## config.mk

```make
export PLATFORM = ihp-sg13g2
export DESIGN_NAME = battle_board_scan_ctrl
export DESIGN_NICKNAME = d
export VERILOG_FILES = /design/src/rtl/battle_pkg.sv /design/src/rtl/battle_scan_div.sv /design/src/rtl/battle_board_scan_ctrl.sv
export SDC_FILE = /design/constraint.sdc
export NUM_CORES = 1
export LEC_CHECK = 0
export BUFFER_PORTS_ARGS = -buffer_cell sg13g2_buf_4
export CAP_MARGIN = 20
export CORE_UTILIZATION = 55
export CTS_BUF_LIST = sg13g2_buf_8
export CTS_CLUSTER_DIAMETER = 150
export DETAILED_ROUTE_END_ITERATION = 8
export GPL_TIMING_DRIVEN = 1
export HOLD_SLACK_MARGIN = 0.02
export PLACE_DENSITY = 0.83
export REMOVE_ABC_BUFFERS = 1
export SLEW_MARGIN = 20
export SYNTH_ARGS = -nofsm -noshare
export SYNTH_HDL_FRONTEND = slang
export SYNTH_HIERARCHICAL = 1
export SYNTH_SLANG_ARGS = --single-unit
export TNS_END_PERCENT = 5
```

## constraint.sdc

```tcl
create_clock -name clk -period 2.1 [get_ports clk]
set_input_delay 0.42 -clock clk [delete_from_list [all_inputs] [get_ports clk]]
set_output_delay 0.42 -clock clk [all_outputs]
set_load 0.01 [all_outputs]
```

## src/rtl/battle_pkg.sv

```systemverilog
// Shared definitions for the naval-battle board controller: FSM states,
// last-action status codes and width helpers.
package battle_pkg;

  typedef enum logic [1:0] {
    ST_PLACE  = 2'd0,
    ST_ATTACK = 2'd1,
    ST_OVER   = 2'd2
  } state_e;

  localparam logic [2:0] STAT_IDLE    = 3'b000;
  localparam logic [2:0] STAT_PLACED  = 3'b001;
  localparam logic [2:0] STAT_HIT     = 3'b010;
  localparam logic [2:0] STAT_MISS    = 3'b011;
  localparam logic [2:0] STAT_REPEAT  = 3'b100;
  localparam logic [2:0] STAT_INVALID = 3'b101;
  localparam logic [2:0] STAT_WIN     = 3'b110;
  localparam logic [2:0] STAT_LOSE    = 3'b111;

  // Index width for a range of n values; never narrower than one bit.
  function automatic int idx_w(input int n);
    return (n > 1) ? $clog2(n) : 1;
  endfunction

  // Width of a counter that must hold 0..rows*cols inclusive.
  function automatic int count_w(input int rows, input int cols);
    return $clog2(rows * cols + 1);
  endfunction

endpackage

```

## src/rtl/battle_scan_div.sv

```systemverilog
// Column scan timer: each column stays selected for SCAN_DIV clocks, then the
// scan moves to the next column, wrapping after the last one.
module battle_scan_div
  import battle_pkg::*;
#(
  parameter int COLS     = 7,
  parameter int SCAN_DIV = 1000
) (
  input  logic                     clk,
  input  logic                     clr,
  output logic [idx_w(COLS)-1:0]   col_next,
  output logic [COLS-1:0]          col_sel
);

  localparam int CW = idx_w(COLS);
  localparam int DW = idx_w(SCAN_DIV);
  localparam logic [DW-1:0] DIV_LAST = DW'(SCAN_DIV - 1);
  localparam logic [CW-1:0] COL_LAST = CW'(COLS - 1);

  logic [DW-1:0]   div_q;
  logic [DW-1:0]   div_n;
  logic [CW-1:0]   col_q;
  logic [COLS-1:0] sel_n;

  // col_next is published so the owner can register row data for the same edge.
  always_comb begin
    div_n    = div_q + 1'b1;
    col_next = col_q;
    if (div_q == DIV_LAST) begin
      div_n    = '0;
      col_next = (col_q == COL_LAST) ? '0 : col_q + 1'b1;
    end
    sel_n           = '0;
    sel_n[col_next] = 1'b1;
  end

  always_ff @(posedge clk or negedge clr) begin
    if (!clr) begin
      div_q   <= '0;
      col_q   <= '0;
      col_sel <= COLS'(1);
    end else begin
      div_q   <= div_n;
      col_q   <= col_next;
      col_sel <= sel_n;
    end
  end

endmodule

```

## src/rtl/battle_board_scan_ctrl.sv

```systemverilog
// Naval-battle board: ship/attack maps, place/attack/over game flow driven by
// a confirm button, and column-multiplexed LED matrix output.
module battle_board_scan_ctrl
  import battle_pkg::*;
#(
  parameter int ROWS        = 5,
  parameter int COLS        = 7,
  parameter int SCAN_DIV    = 1000,
  parameter int MAX_ATTACKS = 15
) (
  input  logic                            clk,
  input  logic                            clr,
  input  logic                            mode,
  input  logic [idx_w(ROWS)-1:0]          coord_row,
  input  logic [idx_w(COLS)-1:0]          coord_col,
  input  logic                            btn_confirm,
  input  logic                            btn_clear,
  output logic [ROWS-1:0]                 led_row,
  output logic [COLS-1:0]                 led_col,
  output logic [2:0]                      status,
  output logic [count_w(ROWS,COLS)-1:0]   hit_count,
  output logic [count_w(ROWS,COLS)-1:0]   attack_count,
  output logic [count_w(ROWS,COLS)-1:0]   ship_count,
  output logic                            game_over
);

  localparam int CW = idx_w(COLS);
  localparam int AW = count_w(ROWS, COLS);
  localparam logic [AW-1:0] CELLS   = AW'(ROWS * COLS);
  localparam logic [AW-1:0] MAX_ATK = AW'(MAX_ATTACKS);

  state_e                    state, state_n;
  logic [ROWS-1:0][COLS-1:0] ship_map, ship_map_n;
  logic [ROWS-1:0][COLS-1:0] atk_map, atk_map_n;
  logic [ROWS-1:0][COLS-1:0] shown_n;
  logic [2:0]                status_n;
  logic [AW-1:0]             hit_n, atk_n, ship_n;
  logic [ROWS-1:0]           led_row_n;
  logic [CW-1:0]             scan_col_n;
  logic                      confirm_prev;
  logic                      fire;
  logic                      coord_ok;

  battle_scan_div #(
    .COLS     (COLS),
    .SCAN_DIV (SCAN_DIV)
  ) u_scan (
    .clk      (clk),
    .clr      (clr),
    .col_next (scan_col_n),
    .col_sel  (led_col)
  );

  assign fire      = btn_confirm & ~confirm_prev;
  assign coord_ok  = (int'(coord_row) < ROWS) && (int'(coord_col) < COLS);
  assign game_over = (state == ST_OVER);

  always_comb begin
    state_n    = state;
    ship_map_n = ship_map;
    atk_map_n  = atk_map;
    status_n   = status;
    hit_n      = hit_count;
    atk_n      = attack_count;
    ship_n     = ship_count;
    if (btn_clear) begin
      state_n    = ST_PLACE;
      ship_map_n = '0;
      atk_map_n  = '0;
      status_n   = STAT_IDLE;
      hit_n      = '0;
      atk_n      = '0;
      ship_n     = '0;
    end else if (fire) begin
      unique case (state)
        ST_PLACE: begin
          // Starting the attack phase ignores the coordinate entirely.
          if (mode) begin
            if (ship_count != '0) begin
              state_n  = ST_ATTACK;
              status_n = STAT_IDLE;
            end else begin
              status_n = STAT_INVALID;
            end
          end else if (!coord_ok) begin
            status_n = STAT_INVALID;
          end else begin
            ship_map_n[coord_row][coord_col] = ~ship_map[coord_row][coord_col];
            if (ship_map[coord_row][coord_col])
              ship_n = ship_count - 1'b1;
            else
              ship_n = (ship_count == CELLS) ? ship_count : ship_count + 1'b1;
            status_n = STAT_PLACED;
          end
        end
        ST_ATTACK: begin
          if (mode) begin
            if (!coord_ok) begin
              status_n = STAT_INVALID;
            end else if (atk_map[coord_row][coord_col]) begin
              status_n = STAT_REPEAT;
            end else begin
              atk_map_n[coord_row][coord_col] = 1'b1;
              atk_n = (attack_count == CELLS) ? attack_count : attack_count + 1'b1;
              if (ship_map[coord_row][coord_col]) begin
                hit_n    = (hit_count == CELLS) ? hit_count : hit_count + 1'b1;
                status_n = STAT_HIT;
              end else begin
                status_n = STAT_MISS;
              end
              // Sinking the last ship wins even on the final allowed attack.
              if (hit_n == ship_count) begin
                state_n  = ST_OVER;
                status_n = STAT_WIN;
              end else if (atk_n == MAX_ATK) begin
                state_n  = ST_OVER;
                status_n = STAT_LOSE;
              end
            end
          end
        end
        default: ;
      endcase
    end
  end

  // Row data is built from next-state values so it lines up with led_col.
  always_comb begin
    shown_n = ship_map_n;
    if (state_n == ST_ATTACK)
      shown_n = atk_map_n;
    else if (state_n == ST_OVER)
      shown_n = ship_map_n | atk_map_n;
    for (int r = 0; r < ROWS; r++)
      led_row_n[r] = shown_n[r][scan_col_n];
  end

  always_ff @(posedge clk or negedge clr) begin
    if (!clr) begin
      state        <= ST_PLACE;
      ship_map     <= '0;
      atk_map      <= '0;
      status       <= STAT_IDLE;
      hit_count    <= '0;
      attack_count <= '0;
      ship_count   <= '0;
      confirm_prev <= 1'b0;
      led_row      <= '0;
    end else begin
      state        <= state_n;
      ship_map     <= ship_map_n;
      atk_map      <= atk_map_n;
      status       <= status_n;
      hit_count    <= hit_n;
      attack_count <= atk_n;
      ship_count   <= ship_n;
      confirm_prev <= btn_confirm;
      led_row      <= led_row_n;
    end
  end

endmodule

```

==> results of run 1 <==
worst max-delay path: stages:
cell and delay [ns]:
buf_8 0.07, mux2_1 0.17, a22oi_1 0.10, a21oi_1 0.10, nor3_2 0.13, buf_1 0.10, nand3_1 0.13, buf_8 0.13
and2_1 0.09, a221oi_1 0.18, nand4_1 0.20, buf_1 0.12, buf_1 0.07, buf_1 0.06, buf_1 0.06, buf_1 0.06
buf_1 0.06, buf_1 0.07, a21oi_2 0.06
metrics by stage:
step	cell area (um2)	total power, mW
5_1_grt	16200	6.02
2_1_floorplan	12300	3.16
3_5_place_dp	14500	3.32
3_3_place_gp	14500	3.32
4_1_cts	15900	5.86
6_report	16200	5.87
power breakdown:
part | internal [mW] | switching, mW
logic | 0.110 | 0.147
registers | 3.07 | 0.00373
clock network | 1.72 | 0.828
repair_timing:
| item | 4_1_cts | 5_1_grt |
|---|---|---|
| resized for setup | 12 | 17 |
| gates cloned | 0 | 0 |
| pin swaps | 10 | 17 |
| setup buffers | 19 | 9 |
| endpoints found under the setup margin | 6 | 10 |
| hold endpoints to repair | 0 | 0 |
path summary, 6_finish.rpt:
check	endpoint	slack [ns]
max in group asynchronous	ship_map[11]	1.20
hold / removal	confirm_prev	0.21
setup reg to reg	state[1]	-0.07
hold reg to reg	atk_map[5]	0.30
min in group asynchronous	hit_count[4]	0.42
setup / recovery	state[1]	-0.11
final cells by class:
type / count / area, um2 / area share (%)
clock inverters: 9 / 49.0 / 0.303
inverters: 19 / 105 / 0.651
clock buffers: 49 / 1160 / 7.15
repair buffers: 255 / 2630 / 16.3
flip-flops and latches: 119 / 5830 / 36.1
multi-input cells: 615 / 6400 / 39.6
cell usage in the layout (no fill, tap or decap), types with 19 or more instances in the layout:
master / Yosys / routed
a21oi_1: 97 / 92
a22oi_1: 25 / 25
and2_1: 29 / 29
buf_1: 44 / 164
buf_2: 5 / 29
buf_4: 9 / 46
buf_8: 8 / 59
dfrbpq_1: 119 / 118
inv_1: 18 / 27
mux2_1: 34 / 34
nand2_1: 64 / 64
nand3_1: 46 / 46
nand4_1: 19 / 19
nor2_1: 93 / 92
o21ai_1: 58 / 58
kinds of logic (layout without fill, tap and decap cells):
logic type,Yosys count,after routing,share of synthesized area [%]
simple gates,345,345,23.2
compound gates,204,204,15.2
flops,119,119,44.4
buf+inv,88,332,7.05
mux,46,46,7.91
xor+xnor,20,20,2.21
state kept, by name, summed over array words and instances (netlist names):
name            flops
status              3
atk_map            35
hit_count           6
u_scan/col_sel      7
state               2
led_row             5
confirm_prev        1
attack_count        6
ship_map           35
ship_count          6
u_scan/div_q       10
u_scan/col_q        3
metal layers:
layer   share of wire (%)  GRT usage (%)  wire (um)
Metal2                 51           30.5      15900
Metal3                 39           15.9      12100
Metal4                 10           1.11       3120
Metal5               0.28              0         86
==> out/qor.yml, run 1 <==
violations_in_the_final_reports: "max-fanout violations, negative setup slack"
postSynthCellCount: 822
clock_tree_from_tritoncts: "built"
maxCapViolations: 0
drcViolationCount: 0
global_route_total_overflow: 0
clk-insertion-delay-late_ns: 0.30
dp_cells: 981
ys_dominant_reg_cell: "dfrbpq_1"
rsz0062_at_grt: "yes"
routed_wirelength_um: 31200
yosys.area.top_type: "dfrbpq_1"
vias_per_cell: 6.95
final_period_minus_worst_setup_slack_ns: 2.21
die_x_um: 189
final_cells: 1066
taps: 0
worst_ep_arrival_time_ns: 2.39
wire_length_of_the_first_global_routing_pass_um: 47200
hold_ws_ns: 0.212
crit_path_launch_type: "input pin"
timing_max_transition_violations_final: 0
power.ir.vdd_worst_mv: 8.34
maximum_number_of_pins_on_one_net_before_global_route_repair: 17
worst_slew_margin_rel_pct: 84.7
dieHeight_um: 189
post_place_setup_slack_ns: -0.537
synth_commonest_cells: "dfrbpq_1 (119), a21oi_1 (97), nor2_1 (93)"
layout_worst_path_cycle_share_pct: 105
timing.critical_path.to_type: "register"
fillers: 1054
critical_path.reg2reg.startpoint: "ship_map[4]"
syn2layout_area_growth_pct: 23.3
synth_cell_type_count: 40
min_delay_path_depth: 1
cts-hold-fix-buffers: 0
layout_setup_ws_ns: -0.111
drv_fanout: 1
final_nets: 1070
post-synth-top-count-cell: "dfrbpq_1"
power-per-cell-area_nw_per_um2: 363
hold_path_startpoint: "btn_confirm"
timing_hold_violations_final: 0
synth.yosys.seq_area_share_pct: 44.4
yosys_top_cell_area_share_pct: 44.4
path_class: "input pin to register"
min-delay-path-class: "input pin to register"
firstDrtPassIters: 5
worst-path-max-fanout: 7
worst_setup_hold_path_clk_slew_ns: 0.02
initialDrtViolationCount: 695
ys_warn_count: 4
clock_tree.root_cell: "buf_8"
dr_total_vias: 7414
avgRoutedWirePerCell_um: 29.3
htreeDepth: 5
drt.antenna.violating_nets: 0
finish.utilization_pct: 69.4
clk_path_buf_depth: 3
area_of_the_die_um2: 35900
ios: 45
numCtsBuffers: 49
detailedPlacementHpwl_um: 22300
critical_path_required_ns: 2.28
timing.clock.skew_ns: 0.00847
insertedDiodeCount: 0
setup_total_negative_slack_ns: -0.724
finalSetupViolations: 9
worst_pin_slew_ns: 0.383
total_core_area_um2: 23300
status: "finished, violations left"
f_max_mhz: 452
power_leakage_nw: 566
synth_area_per_cell_um2: 16.0
drive_above_1_share_pct: 15.4
port_buffers: 44
timing.reg2reg.worst_path_depth: 18
critical_path.startpoint: "coord_row[2]"
start_util_pct: 56.3
cts_sinks: 119
first_global_vias: 6879
number_of_antenna_violations_at_the_first_check_in_global_routing: 0
post_synth_main_area_contributors: "dfrbpq_1 (44%), a21oi_1 (6.7%), nor2_1 (5.1%), mux2_1 (4.7%), o21ai_1 (4.0%)"
synth-seq-cells: 119
netlist_area_um2: 13100
grt_usage_pct: 11.4
placement_rows: 40
gp_routability_congestion: 0.521
Power figures use the tool's default switching activity.
==> inputs of run 2 (changes only) <==
==> constraint.sdc (replaced) <==
create_clock -name clk -period 2.1 [get_ports clk]
set_input_delay 0.21 -clock clk [delete_from_list [all_inputs] [get_ports clk]]
set_output_delay 0.21 -clock clk [all_outputs]
set_load 0.01 [all_outputs]
==> run 2 against run 1 <==
The run ends with max-fanout violations unresolved. Die area unchanged. Final area fell by 3.8%. Total power decreased by 0.78%. Largest cell class unchanged. First-iteration DRC count is 16% lower. Largest power group unchanged. Register-to-register slack gained 0.098 ns. Combinational power down 14%.
==> out/qor.yml, run 2 (same netlist as run 1, synthesis figures left out) <==
whs_endpoint: "ship_map[25]"
start_util_pct: 56.3  # unchanged
detailedPlacementHpwl_um: 21900  # -1.8%
critical_path.reg2reg.startpoint: "ship_map[4]"
drt.antenna.violating_nets: 0  # unchanged
vias_per_cell: 6.98  # +0.38%
layout_setup_ws_ns: 0.0278  # +0.139 ns
drv_fanout: 1  # unchanged
global_route_total_overflow: 0  # unchanged
finish.utilization_pct: 66.8  # -2.6 points
power.ir.vdd_worst_mv: 7.94  # -4.8%
dr_total_vias: 7086  # -4.4%
insertedDiodeCount: 0  # unchanged
setup_total_negative_slack_ns: 0  # +0.724 ns
power_leakage_nw: 589  # +4.1%
wire_length_of_the_first_global_routing_pass_um: 44700  # -5.3%
timing.clock.skew_ns: 0.00989  # +0.00142 ns
rrSetupSlack_ns: 0.03  # +0.10 ns
maxCapViolations: 0  # unchanged
clock_tree_from_tritoncts: "built"
firstDrtPassIters: 5  # unchanged
status: "finished, violations left"
gp_routability_congestion: 0.538  # +3.2%
worst_slew_margin_rel_pct: 84.7  # about the same
number_of_antenna_violations_at_the_first_check_in_global_routing: 0  # unchanged
clock_tree.root_cell: "buf_8"
timing_hold_violations_final: 0  # unchanged
timing_max_transition_violations_final: 0  # unchanged
layout_worst_path_cycle_share_pct: 98.7  # -6.6 points
cts_sinks: 119  # unchanged
postPlaceCellArea_um2: 14200  # -1.8%
worst_ep_arrival_time_ns: 2.22  # -0.17 ns
worst_pin_slew_ns: 0.382  # -0.000953 ns
routed_wirelength_um: 29100  # -6.6%
avgRoutedWirePerCell_um: 28.7  # -1.9%
f_max_mhz: 483  # +6.7%
maximum_number_of_pins_on_one_net_before_global_route_repair: 17  # unchanged
min_delay_path_depth: 2  # +1
clk_path_buf_depth: 3  # unchanged
final_period_minus_worst_setup_slack_ns: 2.07  # -0.139 ns
violations_in_the_final_reports: "max-fanout violations"
numCtsBuffers: 49  # unchanged
critical_path_required_ns: 2.25  # -0.03 ns
area_of_the_die_um2: 35900  # unchanged
rsz0062_at_grt: "yes"
crit_path_launch_type: "register"
regToRegEndpoint: "led_row[4]"
drive_above_1_share_pct: 14.4  # -1.0 points
initialDrtViolationCount: 582  # -16%
area_occupied_by_multi_input_gates_um2: 6400  # about the same
finalSetupViolations: 0  # -9
hold_path_startpoint: "btn_clear"
dieHeight_um: 189  # unchanged
hold_ws_ns: 0.106  # -0.106 ns
worst_setup_hold_path_clk_slew_ns: 0.02  # about the same
metal3_track_utilization_from_global_routing_pct: 15.6  # -0.35 points
grt_util_metal2_pct: 28.0  # -2.5 points
taps: 0  # unchanged
die_x_um: 189  # unchanged
grt_use_metal4_pct: 0.894  # -0.21 points
total_core_area_um2: 23300  # unchanged
worst-path-max-fanout: 8  # +1
htreeDepth: 5  # unchanged
final_nets: 1019  # -4.8%
timing.critical_path.to_type: "register"
syn2layout_area_growth_pct: 18.6
path_class: "register to register"
clk-insertion-delay-late_ns: 0.30  # about the same
top_library_cells_by_usage_in_the_layout_fill_and_taps_aside: "buf_1 (132), dfrbpq_1 (116), a21oi_1 (94)"
largestRegisters: "atk_map (35), ship_map (35), u_scan/div_q (10)"
grt-busiest-layer: "Metal2"
fillers: 1118  # +6.1%
drcViolationCount: 0  # unchanged
min-delay-path-class: "input pin to register"
port_buffers: 44  # unchanged
placement_rows: 40  # unchanged
timing.reg2reg.worst_path_depth: 15  # -3
layout.cells.most_common: "buf_1"
post_place_setup_slack_ns: -0.248  # +0.289 ns
power-per-cell-area_nw_per_um2: 375  # +3.1%
ios: 45  # unchanged
grt_usage_pct: 10.8  # -0.69 points
first_global_vias: 6596  # -4.1%
finalInstanceArea_um2: 15600  # -3.8%
seqCellArea_um2: 5840  # about the same
## run 2: cell count changes in the layout (fill, tap and decap cells not counted), moves of 2 or more
cell / delta
buf_16: -6
a21oi_1: +2
a21oi_2: -2
dfrbpq_2: +2
dfrbpq_1: -2
buf_1: -32
buf_2: -14
## run 2: metrics by stage
step | std cells | power (mW)
global route | 1015 | 5.97
floorplan | 753 | 3.16
global placement | 951 | 3.31
detailed placement | 951 | 3.31
CTS | 1011 | 5.82
finish | 1015 | 5.83
## run 2: worst max path at each step
stage,startpoint,depth (start not counted),slack (ns),to
after floorplan,coord_row[2],12,-0.13,led_row[4]
after global placement,coord_row[0],16,-0.14,led_row[4]
after detailed placement,coord_row[0],16,-0.25,led_row[4]
after CTS,ship_map[28],15,0.004,led_row[4]
after global routing,ship_map[18],15,-0.11,led_row[4]
final,ship_map[4],15,0.03,led_row[4]
## run 2: power breakdown
part	internal (mW)	switching (mW)	total, mW
clock network	1.72	0.820	2.54
logic	0.0799	0.140	0.220
registers	3.07	0.00377	3.07
## run 2: worst max-delay path: stages, from the launching register on
cell      delay (ns)
dfrbpq_1        0.19
mux2_1          0.12
a22oi_1         0.11
a21oi_2         0.09
nor3_2          0.12
buf_1           0.09
nand3_1         0.12
buf_8           0.13
mux2_1          0.15
xnor2_1         0.11
nand4_1         0.17
nand3_1         0.10
buf_8           0.10
a22oi_1         0.07
nand2b_1        0.10
a221oi_1        0.16
## run 2: final cells by class
cell class / instances / share of cell area (%)
Clock buffer: 49 / 7.43
Clock inverter: 9 / 0.315
Inverter: 19 / 0.676
Multi-Input combinational cell: 615 / 41.1
Sequential cell: 119 / 37.5
Timing Repair Buffer: 204 / 12.9
## run 2: timing repair
action | in CTS | in global routing
setup buffers | 1 | 4
endpoints found under the setup margin | 3 | 6
hold buffers | 1 | 0
pin swaps | 1 | 8
gates resized for setup | 1 | 10
hold endpoints to repair | 1 | 0
## run 2: layer usage
layer | up-vias | wire (um) | share of wire (%)
Metal1 | 3370 | - | -
Metal4 | 18 | 2710 | 9.3
Metal3 | 416 | 12000 | 41
Metal5 | - | 111 | 0.38
Metal2 | 3282 | 14300 | 49
==> inputs of run 3 (changes only) <==
Settings changed: PLACE_DENSITY 0.83 to 0.84.
Clock period 2.1 ns to 2.15 ns, I/O delays scaled along.
==> run 3 against run 2 <==
The flow still finishes with violations (max-fanout violations). First-iteration DRC count is 14% higher. Count of clock-buffer cells in the layout is the same. Worst hold slack improved by 0.014 ns. Clock skew fell by 0.0034 ns. Final cell count shrank 0.99%.
==> out/qor.yml, run 3 (same netlist as run 1, synthesis figures left out) <==
numCtsBuffers: 49  # unchanged
totalPowerFinal_mw: 5.68  # -2.5%
top_library_cells_by_usage_in_the_layout_fill_and_taps_aside: "buf_1 (124), dfrbpq_1 (114), a21oi_1 (96)"
critical_path.startpoint: "coord_row[2]"
drt.antenna.violating_nets: 0  # unchanged
clock_tree.root_cell: "buf_8"
violations_in_the_final_reports: "max-fanout violations"
layout_worst_path_cycle_share_pct: 98.7
global_route_total_overflow: 0  # unchanged
critical_path.reg2reg.startpoint: "ship_map[18]"
initialDrtViolationCount: 664  # +14%
drcViolationCount: 0  # unchanged
clock_tree_from_tritoncts: "built"
placement_rows: 40  # unchanged
worst_pin_slew_ns: 0.444  # +0.0613 ns
vias_per_cell: 6.90  # -1.2%
final_period_minus_worst_setup_slack_ns: 2.12
rrSetupSlack_ns: 0.05  # +0.02 ns
firstDrtPassIters: 5  # unchanged
cts_sinks: 119  # unchanged
power_leakage_nw: 598  # +1.6%
syn2layout_area_growth_pct: 17.8
avgRoutedWirePerCell_um: 28.6  # -0.50%
power-per-cell-area_nw_per_um2: 368  # -1.9%
power.ir.vdd_worst_mv: 5.95  # -25%
clk-insertion-delay-late_ns: 0.30  # about the same
start_util_pct: 56.3  # unchanged
drive_above_1_share_pct: 14.1  # -0.25 points
dr_total_vias: 6931  # -2.2%
status: "finished, violations left"
insertedDiodeCount: 0  # unchanged
hold_path_startpoint: "btn_clear"
crit_path_launch_type: "input pin"
drv_fanout: 1  # unchanged
port_buffers: 44  # unchanged
fillers: 1100  # -1.6%
taps: 0  # unchanged
area_of_the_die_um2: 35900  # unchanged
layout.cells.most_common: "buf_1"
ios: 45  # unchanged
min-delay-path-class: "input pin to register"
wire_length_of_the_first_global_routing_pass_um: 44200  # -1.2%
final_nets: 1009  # -0.98%
path_class: "input pin to register"
number_of_antenna_violations_at_the_first_check_in_global_routing: 0  # unchanged
rsz0062_at_grt: "yes"
largestRegisters: "atk_map (35), ship_map (35), u_scan/div_q (10)"
setup_total_negative_slack_ns: 0  # unchanged
timing.clock.skew_ns: 0.00651  # -0.00338 ns
gp_routability_congestion: 0.500  # -7.2%
finalSetupViolations: 0  # unchanged
worst-path-max-fanout: 8  # unchanged
timing_max_transition_violations_final: 0  # unchanged
total_core_area_um2: 23300  # unchanged
critical_path_required_ns: 2.31  # +0.06 ns
clk_path_buf_depth: 3  # unchanged
worst_setup_hold_path_clk_slew_ns: 0.03  # about the same
maxCapViolations: 0  # unchanged
htreeDepth: 5  # unchanged
worst_ep_arrival_time_ns: 2.28  # +0.06 ns
routed_wirelength_um: 28700  # -1.5%
timing.critical_path.to_type: "register"
first_global_vias: 6605  # +0.14%
timing_hold_violations_final: 0  # unchanged
dieHeight_um: 189  # unchanged
grt_usage_pct: 10.6  # -0.13 points
f_max_mhz: 471
maximum_number_of_pins_on_one_net_before_global_route_repair: 17  # unchanged
worst_slew_margin_rel_pct: 82.3  # -2.4 points
detailedPlacementHpwl_um: 21600  # -1.4%
die_x_um: 189  # unchanged
run 3: cell types whose count changed in the layout (fill, tap and decap cells not counted), sizes merged:
| cell | previous run | this run |
|---|---|---|
| buf | 252 | 242 |
run 3: path summary, 6_finish.rpt:
check	endpoint	depth (start not counted)
min in group asynchronous	atk_map[7]	2
setup reg to reg	led_row[4]	15
setup / recovery	led_row[4]	18
hold / removal	atk_map[19]	2
hold reg to reg	u_scan/div_q[1]	1
max in group asynchronous	attack_count[5]	4
run 3: layout make-up:
cell class / count / area (um2) / share of cell area, %
Inverter: 19 / 105 / 0.681
Clock inverter: 9 / 49.0 / 0.317
Timing Repair Buffer: 194 / 1920 / 12.4
Clock buffer: 49 / 1160 / 7.48
Multi-Input combinational cell: 615 / 6390 / 41.3
Sequential cell: 119 / 5840 / 37.8
run 3: report_power, final:
group / internal [mW] / total, mW / switching, mW
combinational: 0.0791 / 0.215 / 0.136
clock: 1.67 / 2.46 / 0.787
sequential: 3.00 / 3.00 / 0.00383
total: 4.75 / 5.68 / 0.927
run 3: stage by stage:
stage	utilization, %	instances	cell area (um2)	setup slack (ns)	hold WS (ns)
4_1_cts	65.9	995	15300	0.0209	0.108
3_5_place_dp	60.6	936	14100	-0.150	0.284
2_1_floorplan	-	753	12300	-0.0870	0.247
5_1_grt	66.3	1005	15500	-0.133	0.0982
6_report	66.3	1005	15500	0.0275	0.120
3_3_place_gp	60.6	936	14100	-0.105	0.278
run 3: worst max-delay path, stage by stage:
cell and delay (ns):
buf_4 0.08, buf_1 0.12, nor2b_2 0.15, a22oi_1 0.11, o21ai_1 0.10, a22oi_1 0.11
nand3_1 0.12, buf_8 0.11, buf_1 0.08, nand4_1 0.11, a221oi_1 0.22, nand4_1 0.23
nand3_1 0.13, buf_8 0.11, buf_2 0.08, o21ai_1 0.07, and2_1 0.09, a221oi_1 0.07
run 3: routing by layer:
metal | up-vias | global-route usage [%] | wire length [um]
Metal3 | 364 | 15.7 | 12000
Metal2 | 3204 | 27.5 | 14200
Metal1 | 3357 | - | -
Metal4 | 6 | 0.683 | 2390
Metal5 | - | 0 | 61
run 3: what timing repair did:
| item | in CTS | in global routing |
|---|---|---|
| hold buffers | 1 | 0 |
| hold endpoints to repair | 1 | 0 |
| setup endpoints to repair | 0 | 6 |
| setup buffers | 0 | 10 |
| gates resized for setup | 0 | 11 |
